==> config.mk <==
export PLATFORM = ihp-sg13g2
export DESIGN_NAME = gcode_parser
export DESIGN_NICKNAME = d
export VERILOG_FILES = /design/src/rtl/gcode_parser.sv
export SDC_FILE = /design/constraint.sdc
export NUM_CORES = 1
export LEC_CHECK = 0
export ABC_AREA = 1
export BUFFER_PORTS_ARGS = -buffer_cell sg13g2_buf_2
export CAP_MARGIN = 30
export CORE_UTILIZATION = 51
export CTS_CLUSTER_DIAMETER = 60
export CTS_CLUSTER_SIZE = 5
export DETAILED_ROUTE_END_ITERATION = 10
export PLACE_DENSITY = 0.82
export RECOVER_POWER = 100
export SLEW_MARGIN = 20
export SYNTH_ARGS = -nofsm -noshare
export SYNTH_HDL_FRONTEND = slang
export SYNTH_SLANG_ARGS = --single-unit
==> constraint.sdc <==
create_clock -name clk -period 2.65 [get_ports clk]
set_clock_uncertainty 0.05 [all_clocks]
set_input_delay 0.53 -clock clk [delete_from_list [all_inputs] [get_ports clk]]
set_output_delay 0.53 -clock clk [all_outputs]
set_load 0.02 [all_outputs]
==> src/rtl/gcode_parser.sv <==
// gcode_parser: streaming G-code line parser with modal X/Y and a set_ready/controller_ready
// handshake. Define GCODE_COMMENT_EN to accept ';' line comments and '(...)' inline comments.
module gcode_parser (
    input  logic        clk,
    input  logic        reset,
    input  logic [7:0]  char_in,
    input  logic        char_valid,
    output logic        char_ready,
    output logic        set_ready,
    input  logic        controller_ready,
    output logic [4:0]  cmd,
    output logic [13:0] x_value,
    output logic [13:0] y_value,
    output logic        parse_error
);

`ifdef GCODE_COMMENT_EN
    localparam bit CommentEn = 1'b1;
`else
    localparam bit CommentEn = 1'b0;
`endif

    localparam logic [7:0] ChLf   = 8'h0a;
    localparam logic [7:0] ChCr   = 8'h0d;
    localparam logic [7:0] ChSp   = 8'h20;
    localparam logic [7:0] ChSemi = 8'h3b;
    localparam logic [7:0] ChLpar = 8'h28;
    localparam logic [7:0] ChRpar = 8'h29;
    localparam logic [7:0] ChZero = 8'h30;
    localparam logic [7:0] ChNine = 8'h39;
    localparam logic [7:0] ChG    = 8'h47;
    localparam logic [7:0] ChM    = 8'h4d;
    localparam logic [7:0] ChX    = 8'h58;
    localparam logic [7:0] ChY    = 8'h59;
    localparam logic [13:0] AccMax = 14'd16383;

    typedef enum logic [2:0] {
        StWord,
        StNum,
        StSkip,
        StIssue,
        StComment,
        StParen
    } state_e;

    typedef enum logic [1:0] {
        FldG,
        FldM,
        FldX,
        FldY
    } field_e;

    state_e      state_q, state_d;
    field_e      field_q, field_d;
    logic [13:0] acc_q, acc_d;
    logic        digit_q, digit_d;
    logic        gm_q, gm_d;
    logic        is_m_q, is_m_d;
    logic [3:0]  code_q, code_d;
    logic        x_seen_q, x_seen_d;
    logic [13:0] x_line_q, x_line_d;
    logic        y_seen_q, y_seen_d;
    logic [13:0] y_line_q, y_line_d;
    logic [4:0]  cmd_q, cmd_d;
    logic [13:0] x_q, x_d;
    logic [13:0] y_q, y_d;
    logic        ready_q, set_ready_q, error_q;

    logic        accept, is_digit, is_field, is_gm, is_lf;
    logic        term, proc_word, err, clear_line;
    logic [17:0] acc_next;
    field_e      letter_field;

    assign accept   = char_valid && ready_q;
    assign is_digit = (char_in >= ChZero) && (char_in <= ChNine);
    assign is_lf    = (char_in == ChLf);
    assign is_gm    = is_field && ((letter_field == FldG) || (letter_field == FldM));
    assign acc_next = ({4'd0, acc_q} * 18'd10) + {14'd0, char_in[3:0]};

    always_comb begin
        is_field     = 1'b0;
        letter_field = FldG;
        case (char_in)
            ChG: begin is_field = 1'b1; letter_field = FldG; end
            ChM: begin is_field = 1'b1; letter_field = FldM; end
            ChX: begin is_field = 1'b1; letter_field = FldX; end
            ChY: begin is_field = 1'b1; letter_field = FldY; end
            default: ;
        endcase
    end

    always_comb begin
        state_d    = state_q;
        field_d    = field_q;
        acc_d      = acc_q;
        digit_d    = digit_q;
        gm_d       = gm_q;
        is_m_d     = is_m_q;
        code_d     = code_q;
        x_seen_d   = x_seen_q;
        x_line_d   = x_line_q;
        y_seen_d   = y_seen_q;
        y_line_d   = y_line_q;
        cmd_d      = cmd_q;
        x_d        = x_q;
        y_d        = y_q;
        term       = 1'b0;
        proc_word  = 1'b0;
        err        = 1'b0;
        clear_line = 1'b0;

        unique case (state_q)
            StWord: proc_word = accept;
            StNum: begin
                if (accept) begin
                    if (is_digit) begin
                        acc_d   = (acc_next > {4'd0, AccMax}) ? AccMax : acc_next[13:0];
                        digit_d = 1'b1;
                    end else if (char_in == ChSp) begin
                        term = 1'b1;
                    end else if (is_lf || is_field || (CommentEn && char_in == ChSemi)) begin
                        // The terminating character is also handled as a word-level character.
                        term      = 1'b1;
                        proc_word = 1'b1;
                    end else begin
                        err = 1'b1;
                    end
                end
            end
            StSkip: if (accept && is_lf) state_d = StWord;
            StIssue: if (controller_ready) state_d = StWord;
            StComment: proc_word = accept && is_lf;
            StParen: begin
                if (accept) begin
                    if (is_lf) proc_word = 1'b1;
                    else if (char_in == ChRpar) state_d = StWord;
                end
            end
            default: state_d = StWord;
        endcase

        if (term) begin
            state_d = StWord;
            if (!digit_q) begin
                err = 1'b1;
            end else begin
                unique case (field_q)
                    FldG, FldM: begin
                        if (acc_q > 14'd15) begin
                            err = 1'b1;
                        end else begin
                            gm_d   = 1'b1;
                            is_m_d = (field_q == FldM);
                            code_d = acc_q[3:0];
                        end
                    end
                    FldX: begin x_seen_d = 1'b1; x_line_d = acc_q; end
                    FldY: begin y_seen_d = 1'b1; y_line_d = acc_q; end
                    default: ;
                endcase
            end
        end

        if (proc_word && !err) begin
            if (is_field) begin
                if (is_gm && gm_d) begin
                    err = 1'b1;
                end else begin
                    field_d = letter_field;
                    acc_d   = '0;
                    digit_d = 1'b0;
                    state_d = StNum;
                end
            end else if (is_lf) begin
                clear_line = 1'b1;
                if (gm_d) begin
                    state_d = StIssue;
                    cmd_d   = {is_m_d, code_d};
                    if (x_seen_d) x_d = x_line_d;
                    if (y_seen_d) y_d = y_line_d;
                end else begin
                    state_d = StWord;
                end
            end else if (char_in == ChSp || char_in == ChCr) begin
                state_d = StWord;
            end else if (CommentEn && char_in == ChSemi) begin
                state_d = StComment;
            end else if (CommentEn && char_in == ChLpar) begin
                state_d = StParen;
            end else begin
                err = 1'b1;
            end
        end

        if (err) begin
            clear_line = 1'b1;
            // An error raised by the LF itself already ends the line.
            state_d    = is_lf ? StWord : StSkip;
        end

        if (clear_line) begin
            gm_d     = 1'b0;
            x_seen_d = 1'b0;
            y_seen_d = 1'b0;
        end
    end

    always_ff @(posedge clk) begin
        if (!reset) begin
            state_q     <= StWord;
            field_q     <= FldG;
            acc_q       <= '0;
            digit_q     <= 1'b0;
            gm_q        <= 1'b0;
            is_m_q      <= 1'b0;
            code_q      <= '0;
            x_seen_q    <= 1'b0;
            x_line_q    <= '0;
            y_seen_q    <= 1'b0;
            y_line_q    <= '0;
            cmd_q       <= '0;
            x_q         <= '0;
            y_q         <= '0;
            ready_q     <= 1'b0;
            set_ready_q <= 1'b0;
            error_q     <= 1'b0;
        end else begin
            state_q     <= state_d;
            field_q     <= field_d;
            acc_q       <= acc_d;
            digit_q     <= digit_d;
            gm_q        <= gm_d;
            is_m_q      <= is_m_d;
            code_q      <= code_d;
            x_seen_q    <= x_seen_d;
            x_line_q    <= x_line_d;
            y_seen_q    <= y_seen_d;
            y_line_q    <= y_line_d;
            cmd_q       <= cmd_d;
            x_q         <= x_d;
            y_q         <= y_d;
            ready_q     <= (state_d != StIssue);
            set_ready_q <= (state_d == StIssue);
            error_q     <= err;
        end
    end

    assign char_ready  = ready_q;
    assign set_ready   = set_ready_q;
    assign parse_error = error_q;
    assign cmd         = cmd_q;
    assign x_value     = x_q;
    assign y_value     = y_q;

endmodule

---- Word level (Yosys, flattened, before mapping) ----
Cells that the tools add are included.
storage, ports and cells
  output and inout bits ................... 36
  bits in registers ....................... 92
  bits of input ports ..................... 12
  memory bits (read-only) ................. 0
  bits in latches ......................... 0
  word-level logic and storage cells ...... 148
  memory bits (writable) .................. 0
  memories ................................ 0
cells by class
  reduce and logical (&&, ||, !) cells .... 21
  multiply operators ...................... 1
  mux-type cells .......................... 82
  equality and inequality tests ........... 19
  $add $sub $neg .......................... 1
  order comparisons ....................... 4
  div/mod/pow operators ................... 0
  bitwise operators ....................... 3
  shift-type cells ........................ 0
operators with widths
  operator               number
  $mux 14                13
  $mux 1                 48
  $mux 3                 12
  $eq 8x7->1 const B     4
  $add 18x4->18          1
  $gt 18x14->1 const B   1
  $mul 14x3->17 const B  1
  $eq 8x4->1 const B     2
  $eq 8x6->1 const B     2
  $mux 4                 4
  $gt 14x4->1 const B    1
  $pmux 3 s4             1
  $reduce_and 5->1       2
  $eq 3x2->1 const B     3
  $ge 8x6->1 const B     1
  $le 8x6->1 const B     1
  $eq 3x3->1 const B     2
  $logic_and 1x1->1      6
  $pmux 2 s3             1
  $eq 2x1->1 const B     2
  $eq 2x2->1 const B     2
  $logic_not 2->1        2
  $mux 2                 2
  $pmux 1 s4             1
  other kinds (11)       16

---- Logic depth before layout (Yosys ltp) ----
  word-level depth ........................ 19
  gate-level depth with buffers ........... 18

---- Least setup slack after synthesis ----
No wires, ideal clock.
  path kind ............................... input -> register
  from .................................... in char_in[2]
  to ...................................... reg acc_q[8]
  cell stages on the path ................. 17
  required time ........................... 2482 ps
  arrival time ............................ 1864 ps
  path buffers ............................ 2
  setup slack ............................. 619 ps
  cell sequence ........................... buf_4 -> nor2_1 -> o21ai_1 -> a21oi_2 -> nor2_2 -> nand3_1 -> nor2b_2 -> nor2b_2 -> nand2_2 -> nor2_2 -> nand2_2 -> nor2_2 -> nand2_2 -> nand2_2 -> buf_8 -> nor2b_2 -> nor2b_2
on the way
  word-level cells in the longest chain between the ends .. 16
RTL lines
  element                                                 line  RTL
  from (decl)                                             6     input logic [7:0] char_in,
  branches (longest 15 deep; another with $add 18x4->18)  n/a
  $mux 14 *                                               164   if (proc_word && !err) begin
  to (signal assigned)                                    212   acc_q <= '0;
  to (signal assigned)                                    230   acc_q <= acc_d;
  to (decl)                                               55    logic [13:0] acc_q, acc_d;
Mark *: on every way between the ends.
A chain may end at the register's enable or synchronous reset.

---- Final worst setup path ----
  from .................................... in char_in[7]
  to ...................................... reg x_q[7] (netlist: x_value[7])
on the way
  word-level cells in the longest chain between the ends .. 16
RTL lines
  element                            line  RTL
  $eq 8x7->1                         83    case (char_in)
  $reduce_or 4->1 (no source line)   n/a
  $mux 1                             83
  $logic_or 1x1->1                   121   end else if (is_lf || is_field || (CommentEn && char_in == ChSemi)) begin
  $mux 1                             121
  $mux 1                             119   end else if (char_in == ChSp) begin
  $mux 1                             116   if (is_digit) begin
  $mux 1                             115   if (accept) begin
  $mux 1                             112   unique case (state_q)
  $mux 1                             149   if (acc_q > 14'd15) begin
  $mux 1                             147   unique case (field_q)
  $mux 1                             144   if (!digit_q) begin
  $mux 1                             142   if (term) begin
  $logic_not 1->1                    164
  $logic_and 1x1->1                  164
  $reduce_and 5->1 (no source line)  n/a
  to (signal assigned)               222   x_q <= '0;
  to (signal assigned)               240   x_q <= x_d;
  to (decl)                          65    logic [13:0] x_q, x_d;
Several ways; a longest one is shown, not always the timed one.

==> reports/metrics.yaml <==
routing:
  wl_metal3_um: 6750
  routed_wl_um: 16200
  vias: 4237
  drt_iter0_markers: 312
  viasPerCell: 5.50
  routed-wl-metal4_um: 629
  routedWlPerCell_um: 21.0
  drt_pass1_iterations: 4
  metal2Wirelength_um: 8750
  drtAntennaViolNets: 0
  drcViolationCount: 0
grt:
  antenna_found_initial: 0
  globalRouteTotalUtil: 0.0806
  grt_pass1_vias: 4337
  grt_pass1_wl_um: 26800
  gr-total-overflow: 0
  grt_max_degree: 17
floorplanning:
  die_y_um: 170
  die_area_um2: 28900
  tap-cell-count: 0
  die-width_um: 170
  start_util: 0.522
  placementRows: 35
  pin_count: 48
  core-area_um2: 17800
setup_path:
  worstSetupPathType: "in -> reg"
  cp.buffers_inverters: 5
  cp-end-kind: "register"
  critical_path.cell_chain: "buf_1 -> inv_1 -> nand4_1 -> nor4_1 -> nor2_1 -> a21oi_1 -> inv_1 -> nor3_1 -> nor2_1 -> inv_1 -> nand2_1 -> buf_1 -> nor2b_1 -> nor3_1"
  cp.required_ns: 2.82
  cp-start-kind: "input port"
  worst_path_largest_cell_delay_ns: 0.26
  cp_slowest_cell: "nor4_1"
  critPathMaxFanout: 8
  crit_family: "simple AND/OR/NAND/NOR gates"
  crit_top_cell: "inv_1"
  cp.arrival_ns: 2.47
clock_network:
  clk_latency_ns: 0.34
  cts_sinks: 92
  h-tree-depth: 4
  postCtsSetupRepairBufs: 0
  path_clk_slew_ns: 0.03
  ctsHoldBuffers: 0
  root_buffer: "buf_4"
  cts-resized-gates: 0
  cts_tree: "built"
  cts_max_path_buffers: 2
  cts_made_buffers: 17
layout:
  fin_nets: 781
  drive_gt1_frac: 0.0791
  layout_common_cells: "dfrbpq_1, tiehi, nand2_1"
  diodes: 0
  fillers: 955
  instances_no_fill: 771
  syn_to_final_growth_pct: 13.0
sta:
  final-hold-violation-count: 0
  drv_fanout: 1
  timing.final.crit_share: 0.871
  rsz0062_at_grt: "false"
  period_minus_slack_ns: 2.31
  slew_headroom: 0.886
  finalSetupViolCount: 0
  worst_pin_slew_ns: 0.286
  finalMaxSlewViolations: 0
  tns_ns: 0
  fmax_mhz: 433
yosys:
  synth_cell_types: 29
  syn_inst: 609
  synth_top_flop_cell: "dfrbpq_1"
  ys_seq_area_frac: 0.485
  syn_avg_cell_area_um2: 15.3
  yosys_warnings: 1
  synthesis.area_um2: 9290
  synth_seq_cells: 92
power:
  total_power_mw: 2.74
  p_per_area_nw_per_um2: 262
  leakage_nw: 503
  irDropWorstVdd_mv: 3.55
placed_design:
  dp_cells: 750
  hpwlAfterDp_um: 12700
  gp_congestion: 0.488
  port-buffer-count: 47
job:
  max-cap-violations: 0
status:
  outcome: "finished with violations"
  violations: "max-fanout violations"
min_path:
  min_path_type: "reg -> reg"
worst min-delay path: stages, from the launching register on:
cell,delay [ns]
dfrbpq_1,0.17
a21oi_1,0.04
nor3_1,0.03
per-stage QoR:
step | util | hold WS, ns | area [um^2] | setup WS [ns]
after global placement | 0.572 | 0.225 | 10200 | 0.247
after CTS | 0.596 | 0.237 | 10600 | 0.453
after global routing | 0.590 | 0.251 | 10500 | 0.125
final | 0.590 | 0.233 | 10500 | 0.342
after detailed placement | 0.572 | 0.227 | 10200 | 0.118
after floorplan | - | 0.226 | 9950 | 0.619
kinds of logic (layout without fill, tap and decap cells):
family | Yosys count | after routing | synth area share
AND/OR/NAND/NOR | 286 | 286 | 0.269
AO/OA/AOI/OAI | 113 | 113 | 0.112
flip-flops | 92 | 92 | 0.485
buffers and inverters | 82 | 153 | 0.0785
XOR/XNOR | 35 | 35 | 0.0547
other | 1 | 92 | 0.000781
layer usage:
metal,up-vias,global-route usage,part of all wire
Metal1,2278,-,-
Metal2,1843,0.207,0.54
Metal3,112,0.123,0.42
Metal4,4,0.00190,0.039
Metal5,-,0,0.0026
sequential cells by signal, indices dropped and copies added, names as in the netlist, 3 cells and up:
name      cells
acc_q        14
cmd           5
code_q        4
state_q       3
x_line_q     14
x_value      14
y_line_q     14
y_value      14
path summary, 6_finish.rpt:
kind	startpoint	cells past startpoint	endpoint	slack, ns
setup reg to reg	acc_q[3]	16	acc_q[0]	0.56
hold reg to reg	y_value[9]	2	y_value[9]	0.23
setup / recovery	char_in[7]	14	x_value[7]	0.34
hold / removal	y_value[9]	2	y_value[9]	0.23
cells in the mapped netlist (5+ instances only):
master | n | area [um^2]
dfrbpq_1 | 92 | 4510
nand2_1 | 71 | 515
a21oi_1 | 64 | 581
nor2_1 | 62 | 450
inv_1 | 47 | 256
o21ai_1 | 45 | 408
nor2b_1 | 39 | 354
nor3_1 | 37 | 336
nor2b_2 | 23 | 292
xnor2_1 | 22 | 319
nand3_1 | 18 | 163
xor2_1 | 13 | 189
buf_1 | 10 | 72.6
buf_4 | 10 | 145
nand2_2 | 10 | 109
and2_1 | 8 | 72.6
buf_2 | 6 | 54.4
buf_8 | 6 | 142
nand4_1 | 5 | 54.4
nor4_1 | 5 | 54.4
layout make-up:
| class | instances | area [um^2] | area share |
|---|---|---|---|
| Clock buffer | 17 | 392 | 0.0374 |
| Clock inverter | 4 | 21.8 | 0.00208 |
| Inverter | 49 | 270 | 0.0258 |
| Multi-Input combinational cell | 434 | 4010 | 0.382 |
| Sequential cell | 92 | 4510 | 0.430 |
| Tie cell | 92 | 668 | 0.0636 |
| Timing Repair Buffer | 83 | 622 | 0.0593 |
report_power, final:
group          switching (mW)  internal, mW  total, mW
Combinational          0.0469        0.0156     0.0626
Clock                   0.341         0.460      0.802
Sequential           0.000886          1.88       1.88
Total                   0.389          2.35       2.74
Note: power is estimated with default switching activity, not from simulation.
